$ cat src/rtl/rom_ctrl_pkg.sv
// Shared constants, FSM state type and opcode helper for the ROM fetch controller.
package rom_ctrl_pkg;

  localparam int              DATA_WIDTH        = 16;
  localparam int              ROM_DEPTH_DEFAULT = 16;
  localparam logic [3:0]      ROM_OP            = 4'h3;
  localparam logic [3:0]      ROM_DATA_READ     = 4'h1;
  localparam logic [15:0]     HALT_OPCODE       = 16'hFFFF;

  typedef enum logic [1:0] {
    ST_IDLE   = 2'd0,
    ST_RUN    = 2'd1,
    ST_HALTED = 2'd2
  } fetch_state_e;

  // A constant word is only legal for execute if its opcode high byte is the data-read class.
  function automatic logic isDataReadOpcode(input logic [DATA_WIDTH-1:0] opcode);
    return opcode[15:8] == {ROM_OP, ROM_DATA_READ};
  endfunction

endpackage

$ cat src/rtl/rom_fetch_ctrl_if.sv
// Bundles the control, decode slot, execute data-read and ROM port signals of the fetch controller.
interface rom_fetch_ctrl_if;

  logic                                  start;
  logic [rom_ctrl_pkg::DATA_WIDTH-1:0]   start_addr;
  logic                                  jump_valid;
  logic [rom_ctrl_pkg::DATA_WIDTH-1:0]   jump_addr;

  logic                                  instr_valid;
  logic                                  instr_ready;
  logic [rom_ctrl_pkg::DATA_WIDTH-1:0]   instr_opcode;
  logic [rom_ctrl_pkg::DATA_WIDTH-1:0]   instr_operand;
  logic [rom_ctrl_pkg::DATA_WIDTH-1:0]   instr_pc;

  logic                                  data_req;
  logic [rom_ctrl_pkg::DATA_WIDTH-1:0]   data_addr;
  logic                                  data_gnt;
  logic                                  data_valid;
  logic [rom_ctrl_pkg::DATA_WIDTH-1:0]   data_rdata;
  logic                                  data_err;

  logic [rom_ctrl_pkg::DATA_WIDTH-1:0]   rom_addr;
  logic                                  rom_enable;
  logic                                  rom_read_data_enable;
  logic [rom_ctrl_pkg::DATA_WIDTH-1:0]   rom_opcode;
  logic [rom_ctrl_pkg::DATA_WIDTH-1:0]   rom_operand;

  modport master (
    input  start, start_addr, jump_valid, jump_addr,
    output instr_valid, instr_opcode, instr_operand, instr_pc,
    input  instr_ready,
    input  data_req, data_addr,
    output data_gnt, data_valid, data_rdata, data_err,
    output rom_addr, rom_enable, rom_read_data_enable,
    input  rom_opcode, rom_operand
  );

  modport slave (
    output start, start_addr, jump_valid, jump_addr,
    input  instr_valid, instr_opcode, instr_operand, instr_pc,
    output instr_ready,
    output data_req, data_addr,
    input  data_gnt, data_valid, data_rdata, data_err,
    input  rom_addr, rom_enable, rom_read_data_enable,
    output rom_opcode, rom_operand
  );

endinterface

$ cat src/rtl/rom_rr_arb2.sv
// Two-requester round-robin arbiter: a lone requester always wins, a tie goes to whoever lost last.
module rom_rr_arb2 (
  input  logic       clk,
  input  logic       rst,
  input  logic [1:0] i_req,
  output logic [1:0] o_gnt
);

  logic r_lastGnt1;

  always_comb begin
    o_gnt = i_req;
    if (i_req == 2'b11) begin
      o_gnt = r_lastGnt1 ? 2'b01 : 2'b10;
    end
  end

  // Reset leaves requester 0 as the most recent winner, so requester 1 wins the first tie.
  always_ff @(posedge clk) begin
    if (rst) begin
      r_lastGnt1 <= 1'b0;
    end else if (|o_gnt) begin
      r_lastGnt1 <= o_gnt[1];
    end
  end

endmodule

$ cat src/rtl/rom_fetch_ctrl.sv
// Program counter, one-entry decode slot and shared ROM port for instruction fetch and
// execute-stage constant reads.
module rom_fetch_ctrl
  import rom_ctrl_pkg::*;
#(
  parameter int ROM_DEPTH = ROM_DEPTH_DEFAULT
) (
  input  logic             clk,
  input  logic             rst,
  rom_fetch_ctrl_if.master bus
);

  localparam logic [DATA_WIDTH-1:0] ADDR_MASK = DATA_WIDTH'(ROM_DEPTH - 1);
  localparam logic [DATA_WIDTH-1:0] PC_STEP   = DATA_WIDTH'(1);

  fetch_state_e          r_state;
  fetch_state_e          w_stateNext;
  logic [DATA_WIDTH-1:0] r_pc;
  logic                  r_instrValid;
  logic [DATA_WIDTH-1:0] r_instrOpcode;
  logic [DATA_WIDTH-1:0] r_instrOperand;
  logic [DATA_WIDTH-1:0] r_instrPc;
  logic                  r_dataValid;
  logic [DATA_WIDTH-1:0] r_dataRdata;
  logic                  r_dataErr;

  logic                  w_fetchWant;
  logic                  w_fetchGnt;
  logic                  w_dataGnt;
  logic                  w_startAccept;
  logic                  w_jumpAccept;
  logic                  w_haltCapture;
  logic [1:0]            w_req;
  logic [1:0]            w_gnt;

  assign w_startAccept = bus.start & (r_state != ST_RUN);
  assign w_jumpAccept  = bus.jump_valid & (r_state == ST_RUN);
  assign w_fetchWant   = (r_state == ST_RUN) & ~bus.jump_valid & (~r_instrValid | bus.instr_ready);

  // Requests are masked during reset so the ROM port and data_gnt stay quiet.
  assign w_req = {bus.data_req & ~rst, w_fetchWant & ~rst};

  rom_rr_arb2 u_arb (
    .clk   (clk),
    .rst   (rst),
    .i_req (w_req),
    .o_gnt (w_gnt)
  );

  assign w_fetchGnt    = w_gnt[0];
  assign w_dataGnt     = w_gnt[1];
  assign w_haltCapture = w_fetchGnt & (bus.rom_opcode == HALT_OPCODE);

  always_ff @(posedge clk) begin
    if (rst) begin
      r_state <= ST_IDLE;
    end else begin
      r_state <= w_stateNext;
    end
  end

  always_comb begin
    w_stateNext = r_state;
    unique case (r_state)
      ST_IDLE, ST_HALTED: begin
        if (w_startAccept) begin
          w_stateNext = ST_RUN;
        end
      end
      ST_RUN: begin
        if (w_haltCapture) begin
          w_stateNext = ST_HALTED;
        end
      end
      default: w_stateNext = ST_IDLE;
    endcase
  end

  // Start and jump both flush the slot; a refill in the same cycle as an accept keeps it valid.
  always_ff @(posedge clk) begin
    if (rst) begin
      r_pc           <= '0;
      r_instrValid   <= 1'b0;
      r_instrOpcode  <= '0;
      r_instrOperand <= '0;
      r_instrPc      <= '0;
    end else if (w_startAccept) begin
      r_pc         <= bus.start_addr & ADDR_MASK;
      r_instrValid <= 1'b0;
    end else if (w_jumpAccept) begin
      r_pc         <= bus.jump_addr & ADDR_MASK;
      r_instrValid <= 1'b0;
    end else if (w_fetchGnt) begin
      r_instrOpcode  <= bus.rom_opcode;
      r_instrOperand <= bus.rom_operand;
      r_instrPc      <= r_pc;
      r_instrValid   <= 1'b1;
      r_pc           <= (r_pc + PC_STEP) & ADDR_MASK;
    end else if (r_instrValid & bus.instr_ready) begin
      r_instrValid <= 1'b0;
    end
  end

  always_ff @(posedge clk) begin
    if (rst) begin
      r_dataValid <= 1'b0;
      r_dataRdata <= '0;
      r_dataErr   <= 1'b0;
    end else begin
      r_dataValid <= w_dataGnt;
      if (w_dataGnt) begin
        r_dataRdata <= bus.rom_operand;
        r_dataErr   <= ~isDataReadOpcode(bus.rom_opcode);
      end
    end
  end

  always_comb begin
    bus.rom_addr = '0;
    if (w_dataGnt) begin
      bus.rom_addr = bus.data_addr & ADDR_MASK;
    end else if (w_fetchGnt) begin
      bus.rom_addr = r_pc;
    end
  end

  assign bus.rom_enable           = w_dataGnt | w_fetchGnt;
  assign bus.rom_read_data_enable = w_dataGnt;
  assign bus.data_gnt             = w_dataGnt;

  assign bus.instr_valid   = r_instrValid;
  assign bus.instr_opcode  = r_instrOpcode;
  assign bus.instr_operand = r_instrOperand;
  assign bus.instr_pc      = r_instrPc;

  assign bus.data_valid = r_dataValid;
  assign bus.data_rdata = r_dataRdata;
  assign bus.data_err   = r_dataErr;

endmodule

$ cat src/flat_wrapper.sv
// flat-port wrapper written by rule: the top's interface ports become plain ports
module rom_fetch_ctrl_flat import rom_ctrl_pkg::*;
#(
  parameter int ROM_DEPTH = ROM_DEPTH_DEFAULT
)
  (clk, rst, bus_start, bus_start_addr, bus_jump_valid, bus_jump_addr, bus_instr_valid, bus_instr_opcode, bus_instr_operand, bus_instr_pc, bus_instr_ready, bus_data_req, bus_data_addr, bus_data_gnt, bus_data_valid, bus_data_rdata, bus_data_err, bus_rom_addr, bus_rom_enable, bus_rom_read_data_enable, bus_rom_opcode, bus_rom_operand);
  rom_fetch_ctrl_if bus_i ();
  input  logic clk;
  input  logic rst;
  input wire logic [$bits(bus_i.start)-1:0] bus_start;
  input wire logic [$bits(bus_i.start_addr)-1:0] bus_start_addr;
  input wire logic [$bits(bus_i.jump_valid)-1:0] bus_jump_valid;
  input wire logic [$bits(bus_i.jump_addr)-1:0] bus_jump_addr;
  output wire logic [$bits(bus_i.instr_valid)-1:0] bus_instr_valid;
  output wire logic [$bits(bus_i.instr_opcode)-1:0] bus_instr_opcode;
  output wire logic [$bits(bus_i.instr_operand)-1:0] bus_instr_operand;
  output wire logic [$bits(bus_i.instr_pc)-1:0] bus_instr_pc;
  input wire logic [$bits(bus_i.instr_ready)-1:0] bus_instr_ready;
  input wire logic [$bits(bus_i.data_req)-1:0] bus_data_req;
  input wire logic [$bits(bus_i.data_addr)-1:0] bus_data_addr;
  output wire logic [$bits(bus_i.data_gnt)-1:0] bus_data_gnt;
  output wire logic [$bits(bus_i.data_valid)-1:0] bus_data_valid;
  output wire logic [$bits(bus_i.data_rdata)-1:0] bus_data_rdata;
  output wire logic [$bits(bus_i.data_err)-1:0] bus_data_err;
  output wire logic [$bits(bus_i.rom_addr)-1:0] bus_rom_addr;
  output wire logic [$bits(bus_i.rom_enable)-1:0] bus_rom_enable;
  output wire logic [$bits(bus_i.rom_read_data_enable)-1:0] bus_rom_read_data_enable;
  input wire logic [$bits(bus_i.rom_opcode)-1:0] bus_rom_opcode;
  input wire logic [$bits(bus_i.rom_operand)-1:0] bus_rom_operand;
  assign bus_i.start = bus_start;
  assign bus_i.start_addr = bus_start_addr;
  assign bus_i.jump_valid = bus_jump_valid;
  assign bus_i.jump_addr = bus_jump_addr;
  assign bus_instr_valid = bus_i.instr_valid;
  assign bus_instr_opcode = bus_i.instr_opcode;
  assign bus_instr_operand = bus_i.instr_operand;
  assign bus_instr_pc = bus_i.instr_pc;
  assign bus_i.instr_ready = bus_instr_ready;
  assign bus_i.data_req = bus_data_req;
  assign bus_i.data_addr = bus_data_addr;
  assign bus_data_gnt = bus_i.data_gnt;
  assign bus_data_valid = bus_i.data_valid;
  assign bus_data_rdata = bus_i.data_rdata;
  assign bus_data_err = bus_i.data_err;
  assign bus_rom_addr = bus_i.rom_addr;
  assign bus_rom_enable = bus_i.rom_enable;
  assign bus_rom_read_data_enable = bus_i.rom_read_data_enable;
  assign bus_i.rom_opcode = bus_rom_opcode;
  assign bus_i.rom_operand = bus_rom_operand;
  rom_fetch_ctrl #(.ROM_DEPTH(ROM_DEPTH)) u_core (.clk(clk), .rst(rst), .bus(bus_i));
endmodule
$ cat config.mk
export PLATFORM = ihp-sg13g2
export DESIGN_NAME = rom_fetch_ctrl_flat
export DESIGN_NICKNAME = d
export VERILOG_FILES = /design/src/rtl/rom_ctrl_pkg.sv /design/src/rtl/rom_fetch_ctrl_if.sv /design/src/rtl/rom_rr_arb2.sv /design/src/rtl/rom_fetch_ctrl.sv /design/src/flat_wrapper.sv
export SDC_FILE = /design/constraint.sdc
export NUM_CORES = 1
export LEC_CHECK = 0
export ABC_AREA = 0
export BUFFER_PORTS_ARGS = -buffer_cell sg13g2_buf_2
export CAP_MARGIN = 20
export CELL_PAD_IN_SITES_DETAIL_PLACEMENT = 1
export CELL_PAD_IN_SITES_GLOBAL_PLACEMENT = 2
export CORE_MARGIN = 35
export CORE_UTILIZATION = 25
export CTS_BUF_LIST = sg13g2_buf_8 sg13g2_buf_16
export DETAILED_ROUTE_END_ITERATION = 8
export PLACE_DENSITY = 0.8
export SLEW_MARGIN = 20
export SYNTH_ARGS = -nofsm -noshare
export SYNTH_HDL_FRONTEND = slang
export SYNTH_SLANG_ARGS = --single-unit
$ cat constraint.sdc
create_clock -name clk -period 1 [get_ports clk]
set_input_delay 0.2 -clock clk [delete_from_list [all_inputs] [get_ports clk]]
set_output_delay 0.2 -clock clk [all_outputs]
set_load 0.01 [all_outputs]
# Word-level counts from Yosys, hierarchy flattened
# Index checks and enable logic that the tools add are counted.
[word_totals] inputBits=86 output_inout_bits=86 wordCells=55 ff_bits=62
[classes] muxes=12 n_eq_ne=8 reduce_logical=8 add_sub_neg=1 n_bitwise=16
[op_table] operator="$eq A16 B16 Y1 const B" n=1
[op_table] operator="$mux W16" n=1
[op_table] operator="$mux W4" n=4
[op_table] operator="$and A1 B1 Y1" n=8
[op_table] operator="$eq A8 B6 Y1 const B" n=1
[op_table] operator="$mux W2" n=4
[op_table] operator="$ne A2 B1 Y1 const B" n=3
[op_table] operator="$not A1 Y1" n=6
[op_table] operator="$add A4 B1 Y4 const B" n=1
[op_table] operator="$eq A2 B2 Y1 const B" n=2
[op_table] operator="$pmux W2 S2" n=1
[op_table] operator="$reduce_or A2 Y1" n=2
[op_table] operator="$reduce_and A3 Y1" n=1
[op_table] operator="$reduce_bool A3 Y1" n=1
[op_table] operator="$reduce_or A3 Y1" n=1
[op_table] operator="$eq A2 B1 Y1 const B" n=1
[op_table] operator="$logic_not A2 Y1" n=1
[op_table] operator="$mux W1" n=2
[op_table] operator="$or A1 B1 Y1" n=2
[op_table] operator="$reduce_and A2 Y1" n=1
[op_table] operator="$reduce_bool A2 Y1" n=1

# Logic depth before layout (Yosys ltp)
# Gate-level depths: netlist of the first run.
[depth] word_depth=9 depth_mapped=8 ltp_nobuf=5

# By module
# Synthesis of the first run repeated with hierarchy kept, for this count alone.
[hier_totals] hier_cells=339 area_unflattened_um2=5913.1
[by_module_without_submodules] mod="rom_fetch_ctrl" cells_per_inst=331 area_each_um2=5806.1 seq_area_each_um2=2988.3 instances=1
[by_module_without_submodules] mod="rom_rr_arb2" cells_per_inst=8 area_each_um2=107.0 seq_area_each_um2=49.0 instances=1

# Least setup slack after synthesis of the first run
# OpenSTA, ideal clock, no wires.
[synth_timing] path_type="input to output" startpoint="input port rst" endpoint="output port bus_rom_read_data_enable" path_stages=7 required_ps=800 t_arrival_ps=857 path_buffers=4 path_slack_ps=-57 path_cell_list="buf_4 > nor2_1 > and3_2 > a21oi_2 > buf_4 > buf_8 > buf_1"
[synth_between] elab_chain_len=4 word_cells_on_any_way=5 classes_between="1 x eq/ne; 1 x mux; 3 x bitwise"
[synth_lines] element="from (decl)" line_no="flat_wrapper.sv:9" rtl="input logic rst;"
[synth_lines] element="$not A1 Y1 *" line_no="rom_fetch_ctrl.sv:41" rtl="assign w_req = {bus.data_req & ~rst, w_fetchWant & ~rst};"
[synth_lines] element="$and A1 B1 Y1" line_no="rom_fetch_ctrl.sv:41"
[synth_lines] element="$eq A2 B2 Y1" line_no="rom_rr_arb2.sv:13" rtl="if (i_req == 2'b11) begin"
[synth_lines] element="$mux W2 *" line_no="rom_rr_arb2.sv:13"
[synth_lines] element="to (decl)" line_no="flat_wrapper.sv:27" rtl="output wire logic [$bits(bus_i.rom_read_data_enable)-1:0] bus_rom_read_data_enable;"
# Every way passes the cells marked *; elsewhere a longest branch is shown, timed or not.

# Worst setup path in the final report of the first run
[layout_timing] startpoint="register u_core.r_state[0]" endpoint="output port bus_rom_addr[1]"
[layout_between] elab_chain_len=8
[layout_lines] element="from (decl)" line_no="rom_fetch_ctrl.sv:16" rtl="fetch_state_e r_state;"
[layout_lines] element="from (signal assigned)" line_no="rom_fetch_ctrl.sv:58" rtl="r_state <= w_stateNext;"
[layout_lines] element="$eq A2 B1 Y1 *" line_no="rom_fetch_ctrl.sv:38" rtl="assign w_fetchWant = (r_state == ST_RUN) & ~bus.jump_valid & (~r_instrValid | bus.instr_ready);"
[layout_lines] element="$and A1 B1 Y1 * (2 in series)" line_no="rom_fetch_ctrl.sv:38"
[layout_lines] element="$and A1 B1 Y1 *" line_no="rom_fetch_ctrl.sv:41"
[layout_lines] element="$eq A2 B2 Y1" line_no="rom_rr_arb2.sv:13"
[layout_lines] element="$mux W2 *" line_no="rom_rr_arb2.sv:13"
[layout_lines] element="$mux W4" line_no="rom_fetch_ctrl.sv:122" rtl="end else if (w_fetchGnt) begin"
[layout_lines] element="$mux W16 *" line_no="rom_fetch_ctrl.sv:120" rtl="if (w_dataGnt) begin"
[layout_lines] element="to (decl)" line_no="flat_wrapper.sv:25" rtl="output wire logic [$bits(bus_i.rom_addr)-1:0] bus_rom_addr;"
# Marks and branches as above.

==> results of run 1 <==
==> cells in the mapped netlist <==
library cell and instances:
nand2_1 108, dfrbpq_1 62, a21oi_1 48, buf_1 33
o21ai_1 22, nand3_1 9, buf_2 8, a22oi_1 7
inv_1 7, nand2b_1 6, nor2_1 6, buf_8 3
nand4_1 3, buf_4 2, nor3_1 2, xor2_1 2
a21o_1 1, a21oi_2 1, a221oi_1 1, and2_1 1
and3_2 1, and4_1 1, nand3b_1 1, nor2b_2 1
nor4_1 1, tiehi 1, tielo 1, xnor2_1 1
==> per-layer routing <==
metal   global-route usage  wire, um  up-vias
Metal5                   0         0        -
Metal4                   0        36        0
Metal3              0.0787      7600       14
Metal2               0.122     10100     1272
Metal1                   -         -     1548
==> per-stage QoR <==
step | util | hold slack, ps | std cells | TNS [ps] | instance area (um2)
3_3_place_gp | 0.341 | 281 | 544 | -7490 | 7170
3_5_place_dp | 0.341 | 288 | 544 | -8300 | 7170
6_report | 0.429 | 90.3 | 588 | -8660 | 9020
2_1_floorplan | - | 296 | 424 | -4.85 | 6050
4_1_cts | 0.421 | 64.6 | 585 | -8510 | 8850
5_1_grt | 0.429 | 73.7 | 588 | -13400 | 9020
==> power groups by stage <==
stage | Clock, mW | Combinational [mW] | Sequential [mW]
global placement | 0 | 0.483 | 3.55
finish | 3.43 | 0.634 | 3.52
floorplan | 0 | 0.240 | 3.56
CTS | 3.50 | 0.594 | 3.52
global route | 3.63 | 0.698 | 3.53
detailed placement | 0 | 0.493 | 3.55
==> registers in the layout, summed over array words and instances, names as in the netlist <==
signal                    count
u_core.bus.data_rdata        16
u_core.bus.instr_opcode      16
u_core.bus.instr_operand     16
u_core.bus.instr_pc           4
u_core.r_pc                   4
u_core.r_state                2
u_core.bus.data_err           1
u_core.bus.data_valid         1
u_core.bus.instr_valid        1
u_core.u_arb.r_lastGnt1       1
==> worst max-delay path by stage <==
stage	startpoint	endpoint	slack, ps	depth (start not counted)
floorplan	rst	bus_rom_read_data_enable	-5	7
global placement	bus_jump_valid	u_core.r_pc[3]	-180	7
detailed placement	bus_jump_valid	u_core.bus.instr_operand[7]	-180	8
CTS	u_core.r_state[0]	bus_rom_addr[0]	-410	7
global route	u_core.r_state[0]	bus_rom_addr[1]	-460	7
finish	u_core.r_state[0]	bus_rom_addr[1]	-380	7
==> logic make-up (layout without fill, tap and decap cells) <==
family          Yosys count  count (layout)  synth area share
compound gates           80              80             0.140
xor+xnor                  3               3           0.00809
flops                    62              62             0.564
other cells               2              86           0.00270
buf+inv                  53             217            0.0836
simple gates            140             140             0.202
==> repair_timing <==
item                                    CTS  global route
endpoints found under the hold margin     0             0
setup buffers                            11             6
resized for setup                       119            19
pin swaps                                66            16
endpoints found under the setup margin   66            66
==> cell type report <==
class,instances,area (um2),share of cell area
multi-input combinational,223,2260,0.250
timing repair buffer,178,2230,0.247
clock inverter,15,81.6,0.00905
tie,86,624,0.0692
inverter,7,38.1,0.00422
clock buffer,17,749,0.0831
sequential,62,3040,0.337
==> critical path, delay by kind of cell (launching register included) <==
family	cells	cell delay (ps)
buffers and inverters	3	230
DFF	1	180
AOI/OAI and AO/OA	2	170
and+or+nand+nor	2	310
==> summary.txt, run 1 <==
Run status
  – Status: finished with violations
  – Failing checks: max-fanout violations, negative setup slack

STA
  – Tightest Pin Transition: roughly 260 ps
  – F_max: about 0.72 GHz
  – Min cycle time layout: 1380 ps
  – Max-fanout violation count: 1
  – Fin worst setup slack: -384 ps
  – RSZ-0062 raised after global routing: yes
  – Fin crit share: 1.38
  – Slew Viols, Final: 0
  – Hold Vio Cnt, Final: 0
  – Final setup fails: just over 60
  – Clock Skew: 1.89 ps
  – Max-slew headroom: 0.895

Power
  – Pint: about 6.2 mW
  – Power consumption: 7.59 mW
  – Gate power share: 0.084
  – Pwr Density: roughly 840 mW/mm2
  – Switch Pwr: approximately 1.4 mW
  – Seq pwr share: 0.464
  – Power share of the clock group: 0.452
  – Switching Share: 0.181
  – Maximum VDD drop: about 6400 uV
  – Leakage: ~770 nW

Detailed routing
  – Avg WL per Cell: 30.2 um
  – DR vias: about 2,800
  – Pre-antenna DRT Iters: 4
  – Final wirelength: ~18 mm
  – Starting DRT DRC Count: around 130
  – Post-route ant nets: 0
  – DR DRC count: 0
  – Detail-routed via count per cell: 4.82

Setup path
  – Slowest CP cell: dfrbpq_2
  – FF-to-FF path depth: 9
  – Worst path arrival time: approximately 1200 ps
  – Reg-to-reg critical path endpoint: u_core.bus.data_rdata[5]
  – Crit Path Class: reg -> out
  – Critical Path RT: 800 ps
  – Worst R2R Setup Slack: -220 ps
  – Crit-path max cell delay: between 150 and 200 ps
  – Crit-path cells: nor2b_2 -> and3_2 -> a21oi_2 -> buf_8 -> a22oi_1 -> inv_1 -> buf_2
  – Worst Setup End Kind: output pin
  – Reg-to-reg startpoint: u_core.r_state[0]
  – CP Max Fanout: 6
  – Startpoint types: register

Logic synthesis
  – Mean Syn Cell Area: roughly 16 um2
  – Sequential area share after synthesis: 0.564
  – Synth area leader: dfrbpq_1
  – Mapped cell area: roughly 0.0054 mm2
  – Netlist cell types: 28
  – Register bit total from synthesis: just over 60
  – Ys Warns: 1
  – Yosys top cell area share: 0.564
  – Area contributors post-synth: dfrbpq_1 (56%), nand2_1 (15%), a21oi_1 (8.1%), buf_1 (4.4%), o21ai_1 (3.7%)
  – Cells after Synth: 340

Floorplan
  – Num rows: 38
  – Die height: ~220 um
  – Starting density of the core: 0.256
  – Overall die width: 217 um
  – Core area: 0.0210 mm2
  – Io pins: roughly 170
  – N_taps: 0
  – Die area: around 0.047 mm2

Place
  – GP Congestion: ~0.56
  – # port buffers: 111
  – HPWL after DPL: 14.3 mm
  – Place WS: -184 ps

Clock network
  – Post-cts hold buffer count: 0
  – Clock latency on the worst-skew pair: just under 300 ps
  – Register clock-pin slew on the reported worst setup and hold paths: 30 ps
  – TritonCTS clock tree: built
  – CTS max path bufs: 2
  – H-tree lvl count: 4
  – CTS Buf Count: 17
  – Sink Count: 62
  – Root buf cell: buf_8

GRT
  – Global Route Usage Sum: 0.0492
  – Antenna violations before repair: 0
  – Overall overflow remaining after global route: 0
  – Vias in the first global route: 3,166
  – Largest net degree at the start of global routing: 17
  – First-pass GRT wire length: around 25 mm

Worst hold path
  – Hold Path End: u_core.bus.data_rdata[7]
  – WHS Path Cells: 3
  – Hold Path Class: in -> reg
  – HP Start: bus_rom_operand[7]

Finish
  – Most frequent cells in the layout: buf_2 (117), tiehi (62), dfrbpq_1 (61)
  – N_diodes: 0
  – Area growth syn-to-layout: 67.5%
  – Layout cell share with drive strength beyond 1: 0.429
  – Commonest non-fill, non-tap cell in the layout: buf_2
  – Nets: ~660
  – Layout filler cell count: between 1,000 and 1,500

Job
  – Maxcap violations: 0
Power figures use the tool's default switching activity.
==> inputs of run 2 (changes only) <==
- BUFFER_PORTS_ARGS: -buffer_cell sg13g2_buf_2 -> -buffer_cell sg13g2_buf_4
- CORE_UTILIZATION: 25 -> 27
- PLACE_DENSITY: 0.8 -> 0.81
- SLEW_MARGIN: 20 -> unset
- SYNTH_HIERARCHICAL: unset -> 1
==> run 2 against run 1 <==
The flow still finishes with violations (max-fanout violations, negative setup slack). Clock skew is 17 ps higher. Largest cell class unchanged. Hold slack worse by 8.9 ps. Largest power group unchanged. Cell count is 3.1% lower.
==> summary.txt, run 2 <==
Run status
  – Status: finished with violations
  – Failing checks: max-fanout violations, negative setup slack

Power
  – Power consumption: around 7.5 mW
  – Maximum VDD drop: approximately 15,000 uV
  – Leakage: 771 nW
  – Pwr Density: between 700 and 800 mW/mm2

Floorplan
  – N_taps: 0
  – Overall die width: approximately 220 um
  – Starting density of the core: 0.278
  – Core area: around 0.021 mm2
  – Die height: about 220 um
  – Io pins: approximately 170
  – Die area: between 0.04 and 0.05 mm2
  – Num rows: 38

Setup path
  – Crit-path max cell delay: 170 ps
  – Worst Setup End Kind: output pin
  – CP bufs+invs: 2
  – Delay-heaviest family, CP: simple AND/OR/NAND/NOR gates
  – Critical Path RT: about 800 ps
  – Worst path arrival time: roughly 1400 ps
  – CP Max Fanout: 3
  – Crit Path Class: reg -> out
  – Top cell by count, worst path: nand2b_2
  – Slowest CP cell: dfrbpq_1
  – Startpoint types: register
  – Crit-path cells: nand2b_2 -> nand2b_2 -> nor3_2 -> and2_2 -> buf_8 -> nand2_2 -> o21ai_1 -> buf_4

Finish
  – Commonest non-fill, non-tap cell in the layout: buf_4
  – Final instance area: about 0.0095 mm2
  – N_diodes: 0
  – Fin util: 0.445
  – Nets: approximately 660
  – Layout cell share with drive strength beyond 1: 0.319
  – Most frequent cells in the layout: buf_4 (112), nor2b_1 (73), dfrbpq_1 (62), tiehi (62), buf_1 (41)
  – Area growth syn-to-layout: 60.0%

Clock network
  – CTS Buf Count: 17
  – Root buf cell: buf_8
  – CTS max path bufs: 2
  – Clock latency on the worst-skew pair: roughly 300 ps
  – H-tree lvl count: 4
  – TritonCTS clock tree: built
  – Register clock-pin slew on the reported worst setup and hold paths: approximately 30 ps
  – Sink Count: a little over 60
  – Post-cts hold buffer count: 0

Detailed routing
  – Final wirelength: ~18 mm
  – DR DRC count: 0
  – Starting DRT DRC Count: roughly 130
  – Post-route ant nets: 0
  – Avg WL per Cell: roughly 32 um
  – Detail-routed via count per cell: around 5.0
  – Pre-antenna DRT Iters: 4
  – DR vias: between 2,000 and 3,000

Place
  – HPWL after DPL: 15.2 mm
  – # port buffers: approximately 110
  – GP Congestion: around 0.53
  – Post-placement cell area: between 0.008 and 0.009 mm2

GRT
  – Global Route Usage Sum: 0.0502
  – First-pass GRT wire length: ~26 mm
  – Antenna violations before repair: 0
  – Overall overflow remaining after global route: 0
  – Largest net degree at the start of global routing: 17
  – Vias in the first global route: ~3,200

Logic synthesis
  – Cells after Synth: 339
  – Netlist cell types: 32
  – Mean Syn Cell Area: between 15 and 20 um2
  – Ys Warns: 5
  – Area contributors post-synth: dfrbpq_1 (51%), nor2b_1 (11%), mux2_1 (9.2%), nand2_1 (5.2%), buf_1 (4.9%)
  – Top cells by count, synth: nor2b_1 (74), dfrbpq_1 (62), nand2_1 (42)
  – Yosys top cell area share: 0.514
  – Register bit total from synthesis: 62
  – Mapped cell area: just under 0.006 mm2
  – Most common cell in the netlist: nor2b_1
  – Prevailing post-synth register cell: dfrbpq_1
  – Sequential area share after synthesis: 0.514
  – Synth area leader: dfrbpq_1

STA
  – Final setup fails: 68
  – Final setup TNS: -27,210 ps
  – Min cycle time layout: about 1600 ps
  – Slew Viols, Final: 0
  – Tightest Pin Transition: between 150 and 200 ps
  – Fin worst setup slack: -595 ps
  – Hold slack final: between 80 and 90 ps
  – Max-fanout violation count: 1
  – Hold Vio Cnt, Final: 0
  – RSZ-0062 raised after global routing: yes
  – Clock Skew: approximately 19 ps
  – F_max: between 0.6 and 0.7 GHz
  – Fin crit share: 1.60
  – Max-slew headroom: 0.930

Worst hold path
  – Hold Path Class: in -> reg

Job
  – Maxcap violations: 0
run 2: changes by cell type in the layout (fill, tap and decap cells not counted), moves of 21 or more:
cell     change
a21oi_2     -29
mux2_1      +30
buf_4      +110
buf_2      -114
nand2_1     -21
nand2_2     -44
nor2b_1     +73
run 2: worst paths after layout:
kind | from | end | slack, ps | cells past startpoint
setup / recovery | u_core/r_state[1] | bus_rom_addr[3] | -600 | 8
hold / removal | bus_start_addr[1] | u_core/r_pc[1] | 80 | 3
setup reg to reg | u_core/r_state[1] | u_core/r_pc[3] | -450 | 10
hold reg to reg | u_core/bus.data_rdata[10] | u_core/bus.data_rdata[10] | 310 | 2
run 2: what timing repair did:
item | 4_1_cts | 5_1_grt
setup endpoints to repair | 68 | 68
pin swaps | 10 | 4
setup buffers | 12 | 4
gates resized for setup | 31 | 8
run 2: cell families after synthesis:
| group | share of synthesized area |
|---|---|
| mux | 0.116 |
| flops | 0.514 |
| simple gates | 0.234 |
| compound gates | 0.0405 |
| other cells | 0.00368 |
| buf+inv | 0.0822 |
| xor+xnor | 0.00982 |
run 2: per-layer routing:
layer | vias to the layer above | track usage | wire length (um)
Metal5 | - | 0 | 0
Metal2 | 1323 | 0.126 | 10200
Metal1 | 1515 | - | -
Metal4 | 0 | 0 | 48
Metal3 | 7 | 0.0794 | 7730
run 2: final cells by class:
type | instances | area, um2
clock buffer | 17 | 749
clock inverter | 2 | 10.9
fill | 1431 | 11800
inverter | 5 | 52.6
multi-input combinational | 224 | 2460
sequential | 62 | 3040
tie | 86 | 624
timing repair buffer | 174 | 2530
run 2: stage by stage:
step,std cells,worst slack [ps]
final,570,-595
after floorplan,422,-281
after global placement,541,-394
after detailed placement,541,-441
after CTS,568,-603
after global routing,570,-666
run 2: power breakdown:
part | switching [mW] | internal [mW] | total (mW)
combinational | 0.304 | 0.367 | 0.671
sequential | 0.0400 | 3.46 | 3.50
clock | 0.942 | 2.39 | 3.34
run 2: worst min-delay path, stage by stage:
cell	delay [ps]
buf_4	60
nand3_1	40
o21ai_1	40
==> inputs of run 3 (changes only) <==
- CORE_MARGIN: 35 -> unset
==> run 3 against run 2 <==
The flow still finishes with violations (max-fanout violations, negative setup slack). Largest power group unchanged. Critical path depth rose by 1. First-iteration DRC count is 20% lower. Maximum frequency is 3.2% lower. Sequential cell count unchanged. Critical endpoint is now bus_rom_addr[1]. Critical path type unchanged.
==> summary.txt, run 3 (synthesis results as in run 2) <==
Run status
  – Status: finished with violations
  – Failing checks: max-fanout violations, negative setup slack

Clock network
  – CTS max path bufs: 2
  – Sink Count: 62
  – Register clock-pin slew on the reported worst setup and hold paths: ~30 ps
  – TritonCTS clock tree: built
  – CTS Buf Count: 17
  – Clock latency on the worst-skew pair: 290 ps
  – Root buf cell: buf_8
  – H-tree lvl count: 4
  – Post-cts hold buffer count: 0

Floorplan
  – N_taps: 0
  – Io pins: between 150 and 200
  – Overall die width: ~180 um
  – Core area: roughly 0.021 mm2
  – Die height: 183 um
  – Starting density of the core: 0.279
  – Num rows: 38
  – Die area: between 0.03 and 0.04 mm2

Detailed routing
  – Post-route ant nets: 0
  – Starting DRT DRC Count: 102
  – Avg WL per Cell: between 20 and 30 um
  – Final wirelength: 15.8 mm
  – DR vias: 2,880
  – Pre-antenna DRT Iters: 4
  – DR DRC count: 0
  – Detail-routed via count per cell: approximately 5

GRT
  – First-pass GRT wire length: around 24 mm
  – Largest net degree at the start of global routing: 17
  – Overall overflow remaining after global route: 0
  – Global Route Usage Sum: 0.0649
  – Antenna violations before repair: 0
  – Vias in the first global route: 3,266

Finish
  – Nets: just under 700
  – Commonest non-fill, non-tap cell in the layout: buf_4
  – Area growth syn-to-layout: 63.3%
  – Most frequent cells in the layout: buf_4 (111), nor2b_1 (73), dfrbpq_1 (62), tiehi (62), buf_1 (58)
  – Layout cell share with drive strength beyond 1: 0.350
  – Layout filler cell count: around 1,400
  – N_diodes: 0

Setup path
  – CP bufs+invs: 4
  – Worst Setup End Kind: output pin
  – Crit-path max cell delay: between 150 and 200 ps
  – Crit-path cells: nand2b_2 -> nand2b_1 -> buf_1 -> nor3_2 -> buf_2 -> a21oi_2 -> buf_8 -> o21ai_1 -> buf_4
  – Startpoint types: register
  – Crit Path Class: reg -> out
  – CP Max Fanout: 8
  – Delay-heaviest family, CP: buffers and inverters
  – Worst path arrival time: 1450 ps
  – Worst R2R Setup Slack: -590 ps
  – Slowest CP cell: dfrbpq_1
  – Critical Path RT: roughly 800 ps

STA
  – Clock Skew: 7.03 ps
  – Final setup fails: 69
  – Tightest Pin Transition: 189 ps
  – Hold Vio Cnt, Final: 0
  – Fin worst setup slack: -648 ps
  – Max-slew headroom: 0.925
  – Max-fanout violation count: 1
  – Final setup TNS: -29,370 ps
  – Slew Viols, Final: 0
  – Min cycle time layout: 1650 ps
  – Fin crit share: 1.65
  – F_max: approximately 0.61 GHz
  – RSZ-0062 raised after global routing: yes

Worst hold path
  – Hold Path Class: in -> reg

Power
  – Switch Pwr: between 1 and 1.5 mW
  – Seq pwr share: 0.467
  – Power consumption: 7.51 mW
  – Gate power share: 0.093
  – Pint: around 6.2 mW
  – Switching Share: 0.168
  – Power share of the clock group: 0.441
  – Maximum VDD drop: 6110 uV
  – Leakage: roughly 750 nW
  – Pwr Density: 778 mW/mm2

Place
  – HPWL after DPL: about 12 mm
  – GP Congestion: roughly 0.5
  – # port buffers: between 100 and 150

Job
  – Maxcap violations: 0
run 3: power groups by stage:
stage | combinational, mW | clock [mW] | sequential [mW]
after floorplan | 0.328 | 0 | 3.53
after global placement | 0.585 | 0 | 3.53
after detailed placement | 0.594 | 0 | 3.53
after CTS | 0.672 | 3.37 | 3.50
after global routing | 0.758 | 3.48 | 3.51
final | 0.696 | 3.31 | 3.51
run 3: repair_timing:
| item | CTS | global route |
|---|---|---|
| pin swaps | 22 | 7 |
| setup endpoints to repair | 68 | 68 |
| resized for setup | 47 | 19 |
| setup buffers | 39 | 7 |
run 3: final timing paths:
check | start | cells past startpoint | to
worst min-delay path | bus_rom_operand[0] | 3 | u_core/bus.data_rdata[0]
worst min register to register | u_core/bus.data_rdata[8] | 2 | u_core/bus.data_rdata[8]
worst max register to register | u_core/r_state[1] | 18 | u_core/r_state[0]
worst max-delay path | u_core/r_state[1] | 9 | bus_rom_addr[1]
run 3: tightest hold or removal path: stages:
cell	delay (ps)
buf_4	60
nand2_2	40
a21oi_2	40
run 3: per-layer routing:
metal	wire length [um]	track usage	vias to the layer above
Metal4	143	0.00121	0
Metal3	6630	0.0986	23
Metal2	9000	0.168	1302
Metal1	-	-	1555
Metal5	0	0	-
run 3: stage by stage:
stage,hold slack [ps],std cells,instance area [um2],setup slack [ps],util
after global routing,65.0,589,9660,-731,0.456
after CTS,59.9,586,9550,-563,0.451
after global placement,289,541,8270,-336,0.391
final,84.7,589,9660,-648,0.456
after detailed placement,296,541,8270,-371,0.391
after floorplan,253,422,6730,-281,-
run 3: final cells by class:
type / instances / area (um2) / share of cell area
flip-flops and latches: 62 / 3040 / 0.315
clock buffers: 17 / 749 / 0.0776
inverters: 5 / 52.6 / 0.00545
tie cells: 86 / 624 / 0.0646
multi-input cells: 224 / 2560 / 0.265
repair buffers: 193 / 2620 / 0.271
clock inverters: 2 / 10.9 / 0.00113
